Note: the PDK is modified. The flow below ran on IHP SG13G2 with a modified .lib file, in which the cells' delays, pin capacitances and power were randomly rescaled. The results are therefore not those of the original IHP SG13G2. The other PDK files (.lef, .gds, wire RC) are unchanged.

===== config.mk =====
export PLATFORM = ihp-sg13g2
export DESIGN_NAME = piezo_rx_conditioner_flat
export DESIGN_NICKNAME = d
export VERILOG_FILES = /design/src/rtl/piezo_rx_if.sv /design/src/rtl/piezo_rx_conditioner.sv /design/src/flat_wrapper.sv
export SDC_FILE = /design/constraint.sdc
export NUM_CORES = 1
export LEC_CHECK = 0
export BUFFER_PORTS_ARGS = -buffer_cell sg13g2_buf_4
export CAP_MARGIN = 20
export CORE_MARGIN = 20
export CORE_UTILIZATION = 55
export CTS_BUF_LIST = sg13g2_buf_2 sg13g2_buf_4 sg13g2_buf_8
export DETAILED_ROUTE_END_ITERATION = 10
export HOLD_SLACK_MARGIN = 0.08
export LIB_FILES = /design/modified/sg13g2_stdcell_typ_1p20V_25C.lib
export PLACE_DENSITY = 0.85
export SYNTH_ARGS = -nofsm -noshare
export SYNTH_HDL_FRONTEND = slang
export SYNTH_SLANG_ARGS = --single-unit

===== constraint.sdc =====
create_clock -name clock -period 4.7 [get_ports clock]
set_input_delay 0.47 -clock clock [delete_from_list [all_inputs] [get_ports clock]]
set_output_delay 0.47 -clock clock [all_outputs]
set_load 0.05 [all_outputs]

===== src/rtl/piezo_rx_if.sv =====
// Piezo receive conditioner bundle: control/config in,
// detect pulse, status and counters out.
interface piezo_rx_if #(
  parameter int CNT_W  = 16,
  parameter int FLT_W  = 8,
  parameter int STAT_W = 16
);
  logic              enable;
  logic              piezo_raw_in;
  logic              tx_active;
  logic [FLT_W-1:0]  filter_len;
  logic [CNT_W-1:0]  blank_cycles;
  logic [CNT_W-1:0]  rearm_low;
  logic              clear_counts;
  logic              piezo_detect;
  logic              piezo_detect_level;
  logic              armed;
  logic [STAT_W-1:0] event_count;
  logic [STAT_W-1:0] glitch_count;

  modport master (
    output enable, piezo_raw_in, tx_active,
    output filter_len, blank_cycles, rearm_low,
    output clear_counts,
    input  piezo_detect, piezo_detect_level, armed,
    input  event_count, glitch_count
  );

  modport slave (
    input  enable, piezo_raw_in, tx_active,
    input  filter_len, blank_cycles, rearm_low,
    input  clear_counts,
    output piezo_detect, piezo_detect_level, armed,
    output event_count, glitch_count
  );
endinterface


===== src/rtl/piezo_rx_conditioner.sv =====
// Piezo receive front end: sync, self-blanking, glitch filter,
// one detect pulse per acoustic arrival, saturating counters.
module piezo_rx_conditioner #(
  parameter int CNT_W  = 16,
  parameter int FLT_W  = 8,
  parameter int STAT_W = 16
) (
  input  logic     clock,
  input  logic     reset,
  piezo_rx_if.slave bus
);

  typedef enum logic [2:0] {
    IDLE, BLANK, ARMED, QUALIFY, HOLD
  } state_t;

  state_t state, state_n;

  logic             s1, sync_in;
  logic [FLT_W-1:0] flt_q, qual_cnt, qual_n, qual_inc;
  logic [CNT_W-1:0] blank_q, rearm_q;
  logic [CNT_W-1:0] blank_cnt, blank_n;
  logic [CNT_W-1:0] low_cnt, low_n, low_inc;
  logic             det, ev_inc, gl_inc, latch;

  always_comb begin
    state_n  = state;
    blank_n  = blank_cnt;
    qual_n   = qual_cnt;
    low_n    = low_cnt;
    det      = 1'b0;
    ev_inc   = 1'b0;
    gl_inc   = 1'b0;
    latch    = 1'b0;
    qual_inc = qual_cnt + FLT_W'(1);
    low_inc  = low_cnt + CNT_W'(1);
    if (!bus.enable) begin
      state_n = IDLE;
    end else if (bus.tx_active && state != IDLE) begin
      // own burst: drop everything and restart blanking
      state_n = BLANK;
      blank_n = blank_q;
    end else begin
      unique case (state)
        IDLE: begin
          latch   = 1'b1;
          blank_n = bus.blank_cycles;
          state_n = BLANK;
        end
        BLANK: begin
          if (blank_cnt == '0) state_n = ARMED;
          else blank_n = blank_cnt - CNT_W'(1);
        end
        ARMED: begin
          if (sync_in) begin
            if (flt_q <= FLT_W'(1)) begin
              state_n = HOLD;
              det     = 1'b1;
              ev_inc  = 1'b1;
              low_n   = '0;
            end else begin
              state_n = QUALIFY;
              qual_n  = FLT_W'(1);
            end
          end
        end
        QUALIFY: begin
          if (sync_in) begin
            qual_n = qual_inc;
            if (qual_inc >= flt_q) begin
              state_n = HOLD;
              det     = 1'b1;
              ev_inc  = 1'b1;
              low_n   = '0;
            end
          end else begin
            state_n = ARMED;
            gl_inc  = 1'b1;
          end
        end
        HOLD: begin
          if (sync_in) begin
            low_n = '0;
          end else begin
            low_n = low_inc;
            // rearm_low of 0 behaves as 1
            if (low_inc >= rearm_q) state_n = ARMED;
          end
        end
        default: state_n = IDLE;
      endcase
    end
  end

  always_ff @(posedge clock) begin
    if (reset) begin
      state     <= IDLE;
      s1        <= 1'b0;
      sync_in   <= 1'b0;
      flt_q     <= '0;
      blank_q   <= '0;
      rearm_q   <= '0;
      blank_cnt <= '0;
      qual_cnt  <= '0;
      low_cnt   <= '0;
    end else begin
      state     <= state_n;
      s1        <= bus.piezo_raw_in;
      sync_in   <= s1;
      blank_cnt <= blank_n;
      qual_cnt  <= qual_n;
      low_cnt   <= low_n;
      if (latch) begin
        flt_q   <= bus.filter_len;
        blank_q <= bus.blank_cycles;
        rearm_q <= bus.rearm_low;
      end
    end
  end

  always_ff @(posedge clock) begin
    if (reset || bus.clear_counts) begin
      bus.event_count  <= '0;
      bus.glitch_count <= '0;
    end else begin
      if (ev_inc && !(&bus.event_count))
        bus.event_count <= bus.event_count + STAT_W'(1);
      if (gl_inc && !(&bus.glitch_count))
        bus.glitch_count <= bus.glitch_count + STAT_W'(1);
    end
  end

  assign bus.piezo_detect       = det;
  assign bus.piezo_detect_level = (state == HOLD);
  assign bus.armed = (state == ARMED) || (state == QUALIFY);

endmodule


===== src/flat_wrapper.sv =====
// flat-port wrapper written by rule: the top's interface ports become plain ports
module piezo_rx_conditioner_flat 
#(
  parameter int CNT_W  = 16,
  parameter int FLT_W  = 8,
  parameter int STAT_W = 16
)
  (clock, reset, bus_enable, bus_piezo_raw_in, bus_tx_active, bus_filter_len, bus_blank_cycles, bus_rearm_low, bus_clear_counts, bus_piezo_detect, bus_piezo_detect_level, bus_armed, bus_event_count, bus_glitch_count);
  piezo_rx_if #(.CNT_W(CNT_W), .FLT_W(FLT_W), .STAT_W(STAT_W)) bus_i ();
  input  logic clock;
  input  logic reset;
  input wire logic [$bits(bus_i.enable)-1:0] bus_enable;
  input wire logic [$bits(bus_i.piezo_raw_in)-1:0] bus_piezo_raw_in;
  input wire logic [$bits(bus_i.tx_active)-1:0] bus_tx_active;
  input wire logic [$bits(bus_i.filter_len)-1:0] bus_filter_len;
  input wire logic [$bits(bus_i.blank_cycles)-1:0] bus_blank_cycles;
  input wire logic [$bits(bus_i.rearm_low)-1:0] bus_rearm_low;
  input wire logic [$bits(bus_i.clear_counts)-1:0] bus_clear_counts;
  output wire logic [$bits(bus_i.piezo_detect)-1:0] bus_piezo_detect;
  output wire logic [$bits(bus_i.piezo_detect_level)-1:0] bus_piezo_detect_level;
  output wire logic [$bits(bus_i.armed)-1:0] bus_armed;
  output wire logic [$bits(bus_i.event_count)-1:0] bus_event_count;
  output wire logic [$bits(bus_i.glitch_count)-1:0] bus_glitch_count;
  assign bus_i.enable = bus_enable;
  assign bus_i.piezo_raw_in = bus_piezo_raw_in;
  assign bus_i.tx_active = bus_tx_active;
  assign bus_i.filter_len = bus_filter_len;
  assign bus_i.blank_cycles = bus_blank_cycles;
  assign bus_i.rearm_low = bus_rearm_low;
  assign bus_i.clear_counts = bus_clear_counts;
  assign bus_piezo_detect = bus_i.piezo_detect;
  assign bus_piezo_detect_level = bus_i.piezo_detect_level;
  assign bus_armed = bus_i.armed;
  assign bus_event_count = bus_i.event_count;
  assign bus_glitch_count = bus_i.glitch_count;
  piezo_rx_conditioner #(.CNT_W(CNT_W), .FLT_W(FLT_W), .STAT_W(STAT_W)) u_core (.clock(clock), .reset(reset), .bus(bus_i));
endmodule

===== ihp-sg13g2_excerpts/config.mk =====
# From ihp-sg13g2/config.mk (excerpt)
# The design's config.mk overrides what is set with ?=.
export DONT_USE_CELLS += \
sg13g2_lgcp_1 \
sg13g2_sighold \
sg13g2_slgcp_1 \
sg13g2_dfrbp_2
export CORE_MARGIN ?= 17.5
export PLACE_DENSITY ?= 0.65
export MIN_ROUTING_LAYER    ?= Metal2
export MAX_ROUTING_LAYER    ?= Metal5

===== ihp-sg13g2_excerpts/tech.lef =====
# From ihp-sg13g2/lef/sg13g2_tech.lef (excerpt)
LAYER Metal1
  TYPE ROUTING ;
  DIRECTION HORIZONTAL ;
  PITCH 0.42 ;
  WIDTH 0.16 ;
END Metal1
LAYER Metal2
  TYPE ROUTING ;
  DIRECTION VERTICAL ;
  PITCH 0.48 ;
  WIDTH 0.20 ;
END Metal2
LAYER Metal3
  TYPE ROUTING ;
  DIRECTION HORIZONTAL ;
  PITCH 0.42 ;
  WIDTH 0.20 ;
END Metal3
LAYER Metal4
  TYPE ROUTING ;
  DIRECTION VERTICAL ;
  PITCH 0.48 ;
  WIDTH 0.20 ;
END Metal4
LAYER Metal5
  TYPE ROUTING ;
  DIRECTION HORIZONTAL ;
  PITCH 0.42 ;
  WIDTH 0.20 ;
END Metal5
# From ihp-sg13g2/lef/sg13g2_stdcell.lef (excerpt)
SITE CoreSite
  CLASS CORE ;
  SIZE 0.48 BY 3.78 ;
END CoreSite

===== ihp-sg13g2_excerpts/setRC.tcl =====
# From ihp-sg13g2/setRC.tcl (excerpt)
# kohm/um and pF/um, for estimates until the routed wires are extracted.
set_layer_rc -layer Metal2 -resistance 2.53519E-03 -capacitance 1.69121E-04
set_layer_rc -layer Metal3 -resistance 1.54329E-03 -capacitance 1.82832E-04
set_layer_rc -layer Metal4 -resistance 6.31424E-04 -capacitance 1.66454E-04
set_layer_rc -layer Metal5 -resistance 6.84051E-04 -capacitance 8.57431E-05
set_wire_rc -signal -resistance 2.07259E-03 -capacitance 1.73072E-04
set_wire_rc -clock -resistance 2.48603E-03 -capacitance 1.44812E-04

===== ihp-sg13g2_excerpts/modified/cells.lib =====
/* modified .lib: these are not the original PDK's values */
/* Excerpt of the modified library that the flow read. Cells: for some kinds of gate, the type with
   the most total area after synthesis of run 1. Some cells of the worst setup path after layout of
   run 1 are included. Delay tables are given for some arcs of that path, cut to the rows and
   columns near its slews and loads. Of an arc's conditions, only those that set its delay on the
   path are kept. Further tables are examples, with their first few index points only. Other cells,
   attributes and tables are omitted. */
/* /design/modified/sg13g2_stdcell_typ_1p20V_25C.lib (modified) */
library (sg13g2_stdcell_typ_1p20V_25C) {
  delay_model : table_lookup;
  capacitive_load_unit (1,pf);
  leakage_power_unit : "1pW";
  time_unit : "1ns";
  voltage_unit : "1V";
  nom_voltage : 1.2;
  power_lut_template (POWER_7x7ds1) {
    variable_1 : input_transition_time;
    variable_2 : total_output_net_capacitance;
  }
  lu_table_template (TIMING_DELAY_7x7ds1) {
    variable_1 : input_net_transition;
    variable_2 : total_output_net_capacitance;
  }
  power_lut_template (passive_POWER_7x1ds1) {
    variable_1 : input_transition_time;
  }
  cell (sg13g2_a21oi_1) {
    area : 9.072;
    cell_leakage_power : 77.8444;
    pin (Y) {
      direction : "output";
      function : "!((A1*A2)+B1)";
      internal_power () {
        related_pin : "B1";
        rise_power (POWER_7x7ds1) {
          index_1 ("0.0186, 0.0966, 0.174");
          index_2 ("0.001, 0.0234, 0.039");
          values ( \
            "0.00167563, 0.00200996, 0.00197912", \
            "0.00163122, 0.00182401, 0.00185989", \
            "0.00174628, 0.00176681, 0.00181127" \
          );
        }
      }
    }
    pin (A1) {
      direction : "input";
      capacitance : 0.00310434;
    }
    pin (A2) {
      direction : "input";
      capacitance : 0.00314097;
    }
    pin (B1) {
      direction : "input";
      capacitance : 0.00296464;
    }
  }
  cell (sg13g2_a22oi_1) {
    area : 10.8486;
    pin (Y) {
      direction : "output";
      function : "!((A1*A2)+(B1*B2))";
      timing () {
        related_pin : "B1";
        timing_sense : negative_unate;
        timing_type : combinational;
        when : "(A1 * !A2)";
        cell_rise (TIMING_DELAY_7x7ds1) {
          index_1 ("0.174, 0.3294");
          index_2 ("0.001, 0.0234");
          values ( \
            "0.140989, 0.337524", \
            "0.17862, 0.417447" \
          );
        }
      }
    }
    pin (A1) {
      direction : "input";
      capacitance : 0.00319672;
    }
    pin (A2) {
      direction : "input";
      capacitance : 0.00318856;
    }
    pin (B1) {
      direction : "input";
      capacitance : 0.00312901;
    }
    pin (B2) {
      direction : "input";
      capacitance : 0.00310585;
    }
  }
  cell (sg13g2_and4_1) {
    area : 14.5152;
    cell_leakage_power : 91.1454;
    pin (X) {
      direction : "output";
      function : "(A*B*C*D)";
      timing () {
        related_pin : "B";
        timing_sense : positive_unate;
        timing_type : combinational;
        cell_rise (TIMING_DELAY_7x7ds1) {
          index_1 ("0.174, 0.3294, 0.6408");
          index_2 ("0.001, 0.0234");
          values ( \
            "0.292507, 0.430142", \
            "0.351681, 0.494097", \
            "0.438746, 0.590814" \
          );
        }
      }
    }
    pin (A) {
      direction : "input";
      capacitance : 0.00279633;
    }
    pin (B) {
      direction : "input";
      capacitance : 0.00294503;
    }
    pin (C) {
      direction : "input";
      capacitance : 0.0029396;
    }
    pin (D) {
      direction : "input";
      capacitance : 0.002949;
    }
  }
  cell (sg13g2_buf_1) {
    area : 7.2576;
    cell_leakage_power : 39.7141;
    pin (X) {
      direction : "output";
      function : "A";
      timing () {
        related_pin : "A";
        timing_sense : positive_unate;
        timing_type : combinational;
        cell_rise (TIMING_DELAY_7x7ds1) {
          index_1 ("0.3294, 0.6408, 1.263");
          index_2 ("0.001, 0.0234, 0.039, 0.0648");
          values ( \
            "0.200691, 0.306083, 0.371741, 0.479873", \
            "0.259805, 0.376002, 0.441097, 0.549092", \
            "0.339389, 0.47591, 0.540887, 0.64802" \
          );
        }
      }
    }
    pin (A) {
      direction : "input";
      capacitance : 0.00242183;
    }
  }
  cell (sg13g2_dfrbpq_1) {
    area : 48.9888;
    cell_leakage_power : 357.361;
    pin (Q) {
      direction : "output";
      function : "IQ";
      timing () {
        related_pin : "CLK";
        timing_sense : non_unate;
        timing_type : rising_edge;
        cell_rise (TIMING_DELAY_7x7ds1) {
          index_1 ("0.0186, 0.0966, 0.174");
          index_2 ("0.001, 0.0234, 0.039, 0.0648");
          values ( \
            "0.198516, 0.281376, 0.336387, 0.427662", \
            "0.246231, 0.329822, 0.38498, 0.4758", \
            "0.278831, 0.362268, 0.417412, 0.508218" \
          );
        }
      }
    }
    pin (CLK) {
      direction : "input";
      capacitance : 0.00382216;
      internal_power () {
        rise_power (passive_POWER_7x1ds1) {
          index_1 ("0.0186, 0.0966");
          values ( \
            "0.00817463, 0.00788877" \
          );
        }
      }
    }
    pin (D) {
      direction : "input";
      capacitance : 0.00195908;
    }
    pin (RESET_B) {
      direction : "input";
      capacitance : 0.00701959;
    }
    ff (IQ,IQN) {
      clear : "RESET_B'";
      clocked_on : "CLK";
      next_state : "D";
    }
  }
  cell (sg13g2_inv_1) {
    area : 5.4432;
    cell_leakage_power : 48.5125;
    pin (Y) {
      direction : "output";
      function : "!(A)";
      timing () {
        related_pin : "A";
        timing_sense : negative_unate;
        timing_type : combinational;
        cell_rise (TIMING_DELAY_7x7ds1) {
          index_1 ("0.0186, 0.0966, 0.174");
          index_2 ("0.001, 0.0234");
          values ( \
            "0.0275567, 0.113762", \
            "0.0533768, 0.170688", \
            "0.0662755, 0.21578" \
          );
        }
      }
    }
    pin (A) {
      direction : "input";
      capacitance : 0.00306817;
    }
  }
  cell (sg13g2_mux2_1) {
    area : 18.144;
    cell_leakage_power : 113.316;
    pin (X) {
      direction : "output";
      function : "(!S*A0)+(S*A1)";
      timing () {
        related_pin : "A0";
        timing_sense : positive_unate;
        timing_type : combinational;
        cell_rise (TIMING_DELAY_7x7ds1) {
          index_1 ("0.0186, 0.0966, 0.174");
          index_2 ("0.001, 0.0234, 0.039");
          values ( \
            "0.125975, 0.238582, 0.309363", \
            "0.182603, 0.295741, 0.366676", \
            "0.221138, 0.3357, 0.406863" \
          );
        }
      }
    }
    pin (A0) {
      direction : "input";
      capacitance : 0.00367033;
    }
    pin (A1) {
      direction : "input";
      capacitance : 0.00380769;
    }
    pin (S) {
      direction : "input";
      capacitance : 0.00666641;
    }
  }
  cell (sg13g2_nand2_1) {
    area : 7.2576;
    cell_leakage_power : 35.7481;
    pin (Y) {
      direction : "output";
      function : "!(A*B)";
      internal_power () {
        related_pin : "B";
        rise_power (POWER_7x7ds1) {
          index_1 ("0.0186, 0.0966, 0.174");
          index_2 ("0.001, 0.0234, 0.039");
          values ( \
            "0.00143861, 0.00154742, 0.00152922", \
            "0.00132611, 0.00144703, 0.00145086", \
            "0.0014119, 0.00140155, 0.00142892" \
          );
        }
      }
    }
    pin (A) {
      direction : "input";
      capacitance : 0.00303023;
    }
    pin (B) {
      direction : "input";
      capacitance : 0.00312703;
    }
  }
  cell (sg13g2_nand3b_1) {
    area : 12.7008;
    pin (Y) {
      direction : "output";
      function : "!(!A_N*B*C)";
      timing () {
        related_pin : "C";
        timing_sense : negative_unate;
        timing_type : combinational;
        cell_fall (TIMING_DELAY_7x7ds1) {
          index_1 ("0.174, 0.3294");
          index_2 ("0.001, 0.0234");
          values ( \
            "0.181435, 0.45039", \
            "0.222949, 0.530218" \
          );
        }
      }
    }
    pin (A_N) {
      direction : "input";
      capacitance : 0.00233369;
    }
    pin (B) {
      direction : "input";
      capacitance : 0.00312174;
    }
    pin (C) {
      direction : "input";
      capacitance : 0.00313933;
    }
  }
  cell (sg13g2_nor2_1) {
    area : 7.2576;
    cell_leakage_power : 39.8033;
    pin (Y) {
      direction : "output";
      function : "!(A+B)";
    }
    pin (A) {
      direction : "input";
      capacitance : 0.00431777;
    }
    pin (B) {
      direction : "input";
      capacitance : 0.00414507;
    }
  }
  cell (sg13g2_nor3_1) {
    area : 9.072;
    pin (Y) {
      direction : "output";
      function : "!(A+B+C)";
      timing () {
        related_pin : "B";
        timing_sense : negative_unate;
        timing_type : combinational;
        cell_fall (TIMING_DELAY_7x7ds1) {
          index_1 ("0.0186, 0.0966");
          index_2 ("0.001, 0.0234");
          values ( \
            "0.0290018, 0.0814193", \
            "0.0588621, 0.13082" \
          );
        }
      }
    }
    pin (A) {
      direction : "input";
      capacitance : 0.00427559;
    }
    pin (B) {
      direction : "input";
      capacitance : 0.00429161;
    }
    pin (C) {
      direction : "input";
      capacitance : 0.00411624;
    }
  }
  cell (sg13g2_o21ai_1) {
    area : 9.072;
    cell_leakage_power : 73.4512;
    pin (Y) {
      direction : "output";
      function : "!((A1+A2)*B1)";
      timing () {
        related_pin : "A2";
        timing_sense : negative_unate;
        timing_type : combinational;
        cell_rise (TIMING_DELAY_7x7ds1) {
          index_1 ("0.0966, 0.174, 0.3294");
          index_2 ("0.001, 0.0234");
          values ( \
            "0.159094, 0.456106", \
            "0.196461, 0.519099", \
            "0.25037, 0.636201" \
          );
        }
      }
    }
    pin (A1) {
      direction : "input";
      capacitance : 0.00458531;
    }
    pin (A2) {
      direction : "input";
      capacitance : 0.00454322;
    }
    pin (B1) {
      direction : "input";
      capacitance : 0.0043651;
    }
  }
  cell (sg13g2_or4_1) {
    area : 14.5152;
    cell_leakage_power : 76.9476;
    pin (X) {
      direction : "output";
      function : "(A+B+C+D)";
      timing () {
        related_pin : "A";
        timing_sense : positive_unate;
        timing_type : combinational;
        cell_rise (TIMING_DELAY_7x7ds1) {
          index_1 ("0.0186, 0.0966, 0.174");
          index_2 ("0.001, 0.0234, 0.039");
          values ( \
            "0.0898415, 0.182464, 0.24123", \
            "0.147138, 0.239557, 0.298343", \
            "0.186731, 0.280792, 0.339364" \
          );
        }
      }
    }
    pin (A) {
      direction : "input";
      capacitance : 0.00364887;
    }
    pin (B) {
      direction : "input";
      capacitance : 0.00352098;
    }
    pin (C) {
      direction : "input";
      capacitance : 0.00347479;
    }
    pin (D) {
      direction : "input";
      capacitance : 0.00335903;
    }
  }
  cell (sg13g2_tiehi) {
    area : 7.2576;
    cell_leakage_power : 23.8071;
    pin (L_HI) {
      direction : "output";
      function : "1";
    }
  }
  cell (sg13g2_xnor2_1) {
    area : 14.5152;
    cell_leakage_power : 107.122;
    pin (Y) {
      direction : "output";
      function : "!(A^B)";
    }
    pin (A) {
      direction : "input";
      capacitance : 0.00612775;
    }
    pin (B) {
      direction : "input";
      capacitance : 0.00554626;
    }
  }
  cell (sg13g2_xor2_1) {
    area : 14.5152;
    pin (X) {
      direction : "output";
      function : "(A^B)";
      timing () {
        related_pin : "B";
        timing_sense : positive_unate;
        timing_type : combinational;
        when : "!A";
        cell_fall (TIMING_DELAY_7x7ds1) {
          index_1 ("0.3294, 0.6408");
          index_2 ("0.001, 0.0234");
          values ( \
            "0.274793, 0.387428", \
            "0.341482, 0.465575" \
          );
        }
      }
    }
    pin (A) {
      direction : "input";
      capacitance : 0.00626234;
    }
    pin (B) {
      direction : "input";
      capacitance : 0.00559781;
    }
  }
}

# results with the modified .lib
# [Cells and area after synthesis of run 1, for the excerpt's cell types]
[synth_cell_usage] cell_type="dfrbpq_1" n=117 total_area_um2=5731.7
[synth_cell_usage] cell_type="a21oi_1" n=116 total_area_um2=1052.4
[synth_cell_usage] cell_type="nand2_1" n=130 total_area_um2=943.5
[synth_cell_usage] cell_type="nor2_1" n=98 total_area_um2=711.2
[synth_cell_usage] cell_type="o21ai_1" n=43 total_area_um2=390.1
[synth_cell_usage] cell_type="buf_1" n=52 total_area_um2=377.4
[synth_cell_usage] cell_type="nor3_1" n=34 total_area_um2=308.4
[synth_cell_usage] cell_type="xnor2_1" n=20 total_area_um2=290.3
[synth_cell_usage] cell_type="xor2_1" n=18 total_area_um2=261.3
[synth_cell_usage] cell_type="inv_1" n=38 total_area_um2=206.8
[synth_cell_usage] cell_type="and4_1" n=13 total_area_um2=188.7
[synth_cell_usage] cell_type="a22oi_1" n=13 total_area_um2=141.0
[synth_cell_usage] cell_type="or4_1" n=8 total_area_um2=116.1
[synth_cell_usage] cell_type="mux2_1" n=5 total_area_um2=90.7
[synth_cell_usage] cell_type="nand3b_1" n=6 total_area_um2=76.2
[synth_cell_usage] cell_type="tiehi" n=1 total_area_um2=7.3
[synth_cell_usage] cell_type="other types (18)" n=221 total_area_um2=2440.4
[synth_cell_usage] cell_type="all cells" n=933 total_area_um2=13333.5

# [Slew, load and delay along the final worst setup path of run 1]
# Extracted parasitics: loads include the wires, and delays are computed at the effective capacitance, not at the whole load.
[layout_path_start] kind="register to register" launch_clk_at_ns=0.5066
[layout_arcs] cell_type="dfrbpq_1" pins="CLK->Q" edge_in_out="rise->rise" wire_delay_in_ns=0.0000 input_transition_ns=0.0411 output_load_pF=0.0331 arc_delay_ns=0.3295 t_out_ns=0.8361
[layout_arcs] cell_type="and4_1" pins="D->X" edge_in_out="rise->rise" wire_delay_in_ns=0.0002 input_transition_ns=0.1772 output_load_pF=0.0313 arc_delay_ns=0.4793 t_out_ns=1.3155
[layout_arcs] cell_type="nand4_1" pins="D->Y" edge_in_out="rise->fall" wire_delay_in_ns=0.0005 input_transition_ns=0.2338 output_load_pF=0.0158 arc_delay_ns=0.4689 t_out_ns=1.7849
[layout_arcs] cell_type="xor2_1" pins="B->X" edge_in_out="fall->fall" wire_delay_in_ns=0.0001 input_transition_ns=0.3888 output_load_pF=0.0092 arc_delay_ns=0.3298 t_out_ns=2.1148
[layout_arcs] cell_type="a22oi_1" pins="B1->Y" edge_in_out="fall->rise" wire_delay_in_ns=0.0001 input_transition_ns=0.2178 output_load_pF=0.0092 arc_delay_ns=0.2282 t_out_ns=2.3430
[layout_arcs] cell_type="nand3b_1" pins="C->Y" edge_in_out="rise->fall" wire_delay_in_ns=0.0001 input_transition_ns=0.1812 output_load_pF=0.0167 arc_delay_ns=0.3734 t_out_ns=2.7165
[layout_arcs] cell_type="and3_1" pins="B->X" edge_in_out="fall->fall" wire_delay_in_ns=0.0002 input_transition_ns=0.2997 output_load_pF=0.0495 arc_delay_ns=0.4485 t_out_ns=3.1652
[layout_arcs] cell_type="o21ai_1" pins="A2->Y" edge_in_out="fall->rise" wire_delay_in_ns=0.0002 input_transition_ns=0.2588 output_load_pF=0.0151 arc_delay_ns=0.4513 t_out_ns=3.6167
[layout_arcs] cell_type="buf_1" pins="A->X" edge_in_out="rise->rise" wire_delay_in_ns=0.0003 input_transition_ns=0.3762 output_load_pF=0.0386 arc_delay_ns=0.3798 t_out_ns=3.9968
[layout_arcs] cell_type="and4_1" pins="B->X" edge_in_out="rise->rise" wire_delay_in_ns=0.0011 input_transition_ns=0.2471 output_load_pF=0.0070 arc_delay_ns=0.3579 t_out_ns=4.3557
[layout_arcs] cell_type="nor3_1" pins="B->Y" edge_in_out="rise->fall" wire_delay_in_ns=0.0001 input_transition_ns=0.0923 output_load_pF=0.0045 arc_delay_ns=0.0684 t_out_ns=4.4242
[layout_capture] arrival_ns=4.4242 required_time_ns=5.0314 setup_slack_ns=0.6072

# results with the modified .lib
==> reports/qor.txt, run 1 <==
Worst hold margin: 0.165 ns
CTS root buffer: buf_8
GP Congestion: 0.507
Longest Clk Path Bufs: 3
Hold Path Class: input pin to flop
Die extent in y: 196 um
PnR Total Power: 3.07 mW
Metal4 wire len: 1170 um
Tap cells: 0
Number of max-fanout violations in the final report: 1
Worst path arrival time: 4.42 ns
Clock tree from TritonCTS: done
DRT Pass-1 Iters: 5
Slew @ Worst Pin: 0.787 ns
Post-Route WL: 26100 um
DRC: 0
I/O Buffers: 80
Ratio of cells with drive above 1 in the final layout: 12.3%
Synthesized flop and latch total: 117
Fmax: 244 MHz
Hpwl dp: 19800 um
Chip width: 196 um
Final Hold Fails: 0
TritonCTS Buffers: 49
Final std cells w/o fill: 1172
Final-report setup violation count: 0
Fillers: 1145
Setup repair after global routing missed its margin: no
Main synth FF type: dfrbpq_1
Average wire per cell in the routed design: 22.3 um
Via count: 6928
Antenna fix cells: 0
Drt via density: 5.91
Crit path max fanout: 8
Crit path capture type: flop
Io pins: 81
Nets: 1209
Skew-Pair Late Insertion Delay: 0.51 ns
Cell count after placement: 1112
P&R area growth vs syn: 22.4%
Sum of negative setup slack: 0 ns
Routed wl Metal3: 9950 um
Core area: 0.0235 mm2
Lkg Pwr: 245 nW
Post-CTS Hold Buffers: 0
Metal2 wire length: 15000 um
GR Overflow Total: 0
Worst-path clk slew: 0.04 ns
Avg Cell Area, Syn: 14.3 um2
Mapped Cells: 933
Critical Path RT: 5.03 ns
Clk_skew: 0.0132 ns
Number of global-route vias before repair: 6771
Register area share after synthesis: 43.0%
Maximum VDD drop: 2.94 mV
Postcts setup bufs: 0
Yosys warns: 1
MaxCap Viol Count: 0
Largest net degree at the start of global routing: 17
Status: complete, but fails checks
Period Utilization, post-route: 87.1%
Cell Pwr Density: 188 mW/mm2
CP Launch Type: flop
Die ar.: 0.0383 mm2
Row cnt: 40
First-pass GRT wire length: 42300 um
Crit path kind: flop to flop
Failing checks: max-fanout violations
Commonest non-fill, non-tap cell in the layout: nand2_1
Cts repair resizes: 0
Iteration-0 DRC Markers: 409
Worst slew margin: 68.6%
Post-layout minimum cycle time: 4.09 ns
Final antenna-violating net count: 0
H-tree depth: 5
Starting Density: 56.7%
Total Routing Usage GR: 9.16%
TritonCTS Sinks: 117
Antenna violations before repair: 0
Mapped cell area: 0.0133 mm2
Pins Over Slew Limit: 0
Most frequent cells in the layout: 130 x nand2_1, 117 x dfrbpq_1, 117 x tiehi
Synth cell types: 34
## critical path, cell delays in order, from the launching register on
cell and delay, ns:
dfrbpq_1 0.33, and4_1 0.48, nand4_1 0.47, xor2_1 0.33
a22oi_1 0.23, nand3b_1 0.37, and3_1 0.45, o21ai_1 0.45
buf_1 0.38, and4_1 0.36, nor3_1 0.07
## cell families after synthesis
logic type,after synthesis,share of synthesized area (%)
AND/OR/NAND/NOR,453,29.8
AO/OA/AOI/OAI,202,15.0
flip-flops,117,43.0
buffers and inverters,117,7.40
XOR/XNOR,38,4.14
multiplexers,5,0.680
other,1,0.0544
## layout make-up
type	instances	area, um2	share of cell area, %
Clock buffer	60	1320	8.06
Sequential cell	117	5730	35.1
Timing Repair Buffer	142	1610	9.87
Multi-Input combinational cell	698	6610	40.5
Tie cell	117	849	5.20
Inverter	38	207	1.27
## report_power, final
group / internal (mW) / switching [mW]
sequential: 1.06 / 0.0456
combinational: 0.138 / 0.266
clock: 1.14 / 0.417
## per-layer routing
layer | part of all wire (%) | GRT usage [%] | vias to the layer above
Metal5 | 0 | 0 | -
Metal4 | 4.5 | 0.196 | 0
Metal3 | 38 | 12.4 | 193
Metal2 | 57 | 25.6 | 3087
Metal1 | - | - | 3648
## metrics by stage
stage	utilization (%)	setup WS (ns)	area (um2)
finish	69.4	0.607	16300
global placement	63.8	0.882	15000
global route	69.4	0.326	16300
detailed placement	63.8	0.674	15000
CTS	69.4	0.633	16300
floorplan	-	1.31	14200
## Yosys cell counts, types with 16 or more instances
cell type / number / area, um2
nand2b_1: 29 / 263
and2_1: 18 / 163
nand4_1: 19 / 207
o21ai_1: 43 / 390
nand3_1: 36 / 327
nor3_1: 34 / 308
nor2b_1: 21 / 191
buf_1: 52 / 377
a221oi_1: 17 / 247
nor2_1: 98 / 711
xnor2_1: 20 / 290
nand2_1: 130 / 943
buf_2: 16 / 145
a21oi_1: 116 / 1050
xor2_1: 18 / 261
dfrbpq_1: 117 / 5730
inv_1: 38 / 207
## registers in the layout, summed over array words and instances (netlist names)
register / flops
u_core.sync_in: 1
u_core.low_cnt: 16
u_core.qual_cnt: 8
u_core.state: 3
u_core.bus.event_count: 16
u_core.s1: 1
u_core.rearm_q: 16
u_core.blank_cnt: 16
u_core.bus.glitch_count: 16
u_core.flt_q: 8
u_core.blank_q: 16
## final timing paths
check                           slack [ns]                         endpoint                             from  cells past startpoint
worst min-delay path                  0.17             u_core.s1$_SDFF_PP0_                 bus_piezo_raw_in                      2
worst max-delay path                  0.61  u_core.low_cnt[11]$_SDFFE_PP0P_  u_core.qual_cnt[3]$_SDFFE_PP0P_                     10
worst min register to register        0.36        u_core.sync_in$_SDFF_PP0_             u_core.s1$_SDFF_PP0_                      1
worst max register to register        0.61  u_core.low_cnt[11]$_SDFFE_PP0P_  u_core.qual_cnt[3]$_SDFFE_PP0P_                     10
No activity file was read; power rests on OpenSTA's default activity.
==> inputs of run 2 (changes only) <==
- CORE_ASPECT_RATIO: not set -> 0.7
- clock period: 4.7 -> 5.29 ns (I/O delays scaled with it)
# results with the modified .lib
==> reports/qor.txt, run 2 (synthesized netlist as in run 1, its figures left out) <==
Cell count after placement: 1114
Most frequent cells in the layout: 130 x nand2_1, 117 x dfrbpq_1, 117 x tiehi
Worst Hold End: u_core.s1$_SDFF_PP0_
Setup repair after global routing missed its margin: no
Total Routing Usage GR: 9.41%
Final-report setup violation count: 0
PnR Total Power: 2.74 mW
Chip width: 226 um
Worst hold margin: 0.221 ns
Largest net degree at the start of global routing: 17
Critical Path RT: 5.63 ns
Die extent in y: 170 um
Core area: 0.0232 mm2
Clk_skew: 0.0162 ns
Longest Clk Path Bufs: 3
Final antenna-violating net count: 0
TritonCTS Sinks: 117
Ratio of cells with drive above 1 in the final layout: 12.3%
Drt via density: 5.92
Crit path kind: flop to flop
TritonCTS Buffers: 49
Maximum VDD drop: 2.77 mV
Number of global-route vias before repair: 7015
Hold Path Depth: 2
Post-Place Worst Slack: 0.925 ns
Period Utilization, post-route: 85.2%
Hold Path Class: input pin to flop
Cts repair resizes: 0
Antenna violations before repair: 0
Hold_sp: bus_piezo_raw_in
Reg2reg end: u_core.low_cnt[8]$_SDFFE_PP0P_
P&R area growth vs syn: 22.5%
Die ar.: 0.0385 mm2
Cells on worst reg2reg path: 10
GR Overflow Total: 0
Area after DPL: 0.0150 mm2
Average wire per cell in the routed design: 22.8 um
Lkg Pwr: 238 nW
Fmax: 222 MHz
Post-CTS Hold Buffers: 0
DRT Pass-1 Iters: 4
Crit path max fanout: 8
DRC: 0
Postcts setup bufs: 0
RR Startpoint: u_core.qual_cnt[3]$_SDFFE_PP0P_
Antenna fix cells: 0
Tap cells: 0
Final Hold Fails: 0
Sum of negative setup slack: 0 ns
Slew @ Worst Pin: 0.838 ns
Post-Route WL: 26700 um
Number of max-fanout violations in the final report: 1
CTS root buffer: buf_8
Core Util, Final: 70.5%
Via count: 6945
Worst path arrival time: 4.85 ns
Row cnt: 33
Failing checks: max-fanout violations
H-tree depth: 5
Status: complete, but fails checks
Io pins: 81
Worst slew margin: 66.6%
MaxCap Viol Count: 0
Nets: 1211
Post-route setup slack: 0.781 ns
Hpwl dp: 20200 um
Skew-Pair Late Insertion Delay: 0.51 ns
Clock tree from TritonCTS: done
Iteration-0 DRC Markers: 418
First-pass GRT wire length: 43400 um
Cell Pwr Density: 168 mW/mm2
GP Congestion: 0.499
Crit path capture type: flop
Starting Density: 57.5%
Pins Over Slew Limit: 0
Commonest non-fill, non-tap cell in the layout: nand2_1
Final Cell Area: 0.0163 mm2
CP Launch Type: flop
Reg2reg setup slack: 0.78 ns
I/O Buffers: 80
Post-layout minimum cycle time: 4.51 ns
Worst-path clk slew: 0.04 ns
Final std cells w/o fill: 1174
[run 2: cell count changes in the layout (fill, tap and decap cells not counted)]
cell,change
buf_1,+2
[run 2: worst max path at each step]
stage / start / endpoint / slack [ns] / depth (start not counted)
after floorplan: u_core.qual_cnt[2]$_SDFFE_PP0P_ / u_core.low_cnt[13]$_SDFFE_PP0P_ / 1.90 / 14
after global placement: u_core.qual_cnt[3]$_SDFFE_PP0P_ / u_core.low_cnt[9]$_SDFFE_PP0P_ / 1.16 / 10
after detailed placement: u_core.qual_cnt[3]$_SDFFE_PP0P_ / u_core.low_cnt[7]$_SDFFE_PP0P_ / 0.92 / 10
after CTS: u_core.qual_cnt[3]$_SDFFE_PP0P_ / u_core.low_cnt[7]$_SDFFE_PP0P_ / 0.88 / 10
after global routing: u_core.qual_cnt[3]$_SDFFE_PP0P_ / u_core.low_cnt[7]$_SDFFE_PP0P_ / 0.49 / 10
final: u_core.qual_cnt[3]$_SDFFE_PP0P_ / u_core.low_cnt[8]$_SDFFE_PP0P_ / 0.78 / 10
[run 2: cell type report]
type | instances | area, um2
fill | 1118 | 6830
multi-input combinational | 698 | 6610
sequential | 117 | 5730
timing repair buffer | 144 | 1630
clock buffer | 60 | 1320
tie | 117 | 849
inverter | 38 | 207
[run 2: critical path, cell delays in order (launching register included)]
cell	delay, ns
dfrbpq_1	0.33
and4_1	0.48
nand4_1	0.46
xor2_1	0.34
a22oi_1	0.24
nand3b_1	0.38
and3_1	0.45
o21ai_1	0.75
buf_1	0.48
and4_1	0.36
nor3_1	0.06
[run 2: layer usage]
layer   GRT usage, %  routed length, um  part of all wire (%)  vias up
Metal5             0                  0                     0        -
Metal4        0.0349                911                   3.4        0
Metal3          15.2              12100                    45      180
Metal2          23.4              13700                    51     3126
Metal1             -                  -                     -     3639
[run 2: power by group]
group / internal [mW] / switching [mW]
combinational: 0.123 / 0.244
clock: 1.01 / 0.377
sequential: 0.940 / 0.0403
total: 2.08 / 0.662
==> inputs of run 3 (changes only) <==
- BUFFER_PORTS_ARGS: -buffer_cell sg13g2_buf_4 -> -buffer_cell sg13g2_buf_2
- CELL_PAD_IN_SITES_DETAIL_PLACEMENT: not set -> 0
- CELL_PAD_IN_SITES_GLOBAL_PLACEMENT: not set -> 1
- CORE_UTILIZATION: 55 -> 40
- PLACE_DENSITY: 0.85 -> 0.8
# results with the modified .lib
==> reports/qor.txt, run 3 (synthesized netlist as in run 1, its figures left out) <==
Status: complete, but fails checks
Failing checks: max-fanout violations
I/O Buffers: 80
Post-route setup slack: 1.11 ns
Core Util, Final: 49.5%
Via count: 6637
Reg area: 0.00573 mm2
Number of max-fanout violations in the final report: 1
Pins Over Slew Limit: 0
Starting Density: 41.5%
Iteration-0 DRC Markers: 249
Die ar.: 0.0498 mm2
Hold Path Class: input pin to flop
Post-Place Worst Slack: 1.23 ns
Nets: 1210
Worst slew margin: 64.3%
Critical Path RT: 4.76 ns
Chip width: 258 um
CTS root buffer: buf_8
Skew-Pair Late Insertion Delay: 0.51 ns
Crit path max fanout: 7
Most frequent cells in the layout: 130 x nand2_1, 117 x dfrbpq_1, 117 x tiehi
Fillers: 1953
PnR Total Power: 2.71 mW
Cell Pwr Density: 170 mW/mm2
Cts repair resizes: 0
H-tree depth: 5
Multi-input gate area: 0.00661 mm2
Crit path capture type: primary output
Drt via density: 5.66
TritonCTS Sinks: 117
Post-Route WL: 26800 um
Ratio of cells with drive above 1 in the final layout: 12.3%
Metal4 Use GR: 0%
Final antenna-violating net count: 0
MaxCap Viol Count: 0
Fmax: 239 MHz
Setup repair after global routing missed its margin: no
Die extent in y: 193 um
Worst path arrival time: 3.65 ns
Io pins: 81
Most Crowded Layer GR: Metal2
Hpwl dp: 21000 um
TritonCTS Buffers: 49
CP Launch Type: flop
Period Utilization, post-route: 79.0%
GR Overflow Total: 0
Largest net degree at the start of global routing: 17
Post-CTS Hold Buffers: 0
Postcts setup bufs: 0
GR Util Metal3: 13.4%
GR Util Metal2: 15.7%
Worst-path clk slew: 0.04 ns
Commonest non-fill, non-tap cell in the layout: nand2_1
Clk_skew: 0.0143 ns
Antenna violations before repair: 0
GP Congestion: 0.499
Core area: 0.0321 mm2
First-pass GRT wire length: 42600 um
Longest Clk Path Bufs: 3
Maximum VDD drop: 3.01 mV
Antenna fix cells: 0
Sum of negative setup slack: 0 ns
Post-layout minimum cycle time: 4.18 ns
DRT Pass-1 Iters: 6
Lkg Pwr: 465 nW
Final-report setup violation count: 0
P&R area growth vs syn: 19.2%
Clock tree from TritonCTS: done
Total Routing Usage GR: 7.24%
DRC: 0
Crit path kind: flop to primary output
Number of global-route vias before repair: 6977
Final Hold Fails: 0
Average wire per cell in the routed design: 22.8 um
Row cnt: 39
Slew @ Worst Pin: 0.896 ns
Tap cells: 0
## run 3: cell count changes in the layout (fill, tap and decap cells not counted), sizes merged
cell and delta:
buf -1
## run 3: area by class of cell
cell class	instances	share of cell area (%)
multi-input cells	698	41.6
flip-flops and latches	117	36.1
clock buffers	60	8.28
repair buffers	143	7.44
tie cells	117	5.34
inverters	38	1.30
## run 3: power by group
part           total [mW]  internal (mW)  switching, mW
Clock                1.38           1.01          0.366
Combinational       0.348          0.112          0.236
Sequential          0.981          0.940         0.0410
## run 3: stage by stage
stage / hold slack [ns] / std cells / area (um2)
floorplan: 0.310 / 1049 / 14200
global placement: 0.315 / 1113 / 14600
detailed placement: 0.317 / 1113 / 14600
CTS: 0.196 / 1173 / 15900
global route: 0.192 / 1173 / 15900
finish: 0.226 / 1173 / 15900
## run 3: layer usage
layer	routed length, um	part of all wire, %	vias up
Metal1	-	-	3633
Metal2	13100	49	2931
Metal3	13400	50	73
Metal4	322	1.2	0
Metal5	0	0	-
## run 3: worst paths after layout
kind	endpoint	depth (start not counted)	from	slack (ns)
min	u_core.s1$_SDFF_PP0_	2	bus_piezo_raw_in	0.23
max reg2reg	u_core.low_cnt[8]$_SDFFE_PP0P_	10	u_core.qual_cnt[3]$_SDFFE_PP0P_	1.14
min reg2reg	u_core.sync_in$_SDFF_PP0_	1	u_core.s1$_SDFF_PP0_	0.33
max	bus_piezo_detect	9	u_core.qual_cnt[3]$_SDFFE_PP0P_	1.11
## run 3: critical path, stage by stage, from the launching register on
cell and delay, ns:
dfrbpq_1 0.34, and4_1 0.49, nand4_1 0.45, xor2_1 0.32, a22oi_1 0.21, nand3b_1 0.36
nand3_1 0.32, nand2_1 0.25, nor2_1 0.13, buf_2 0.27
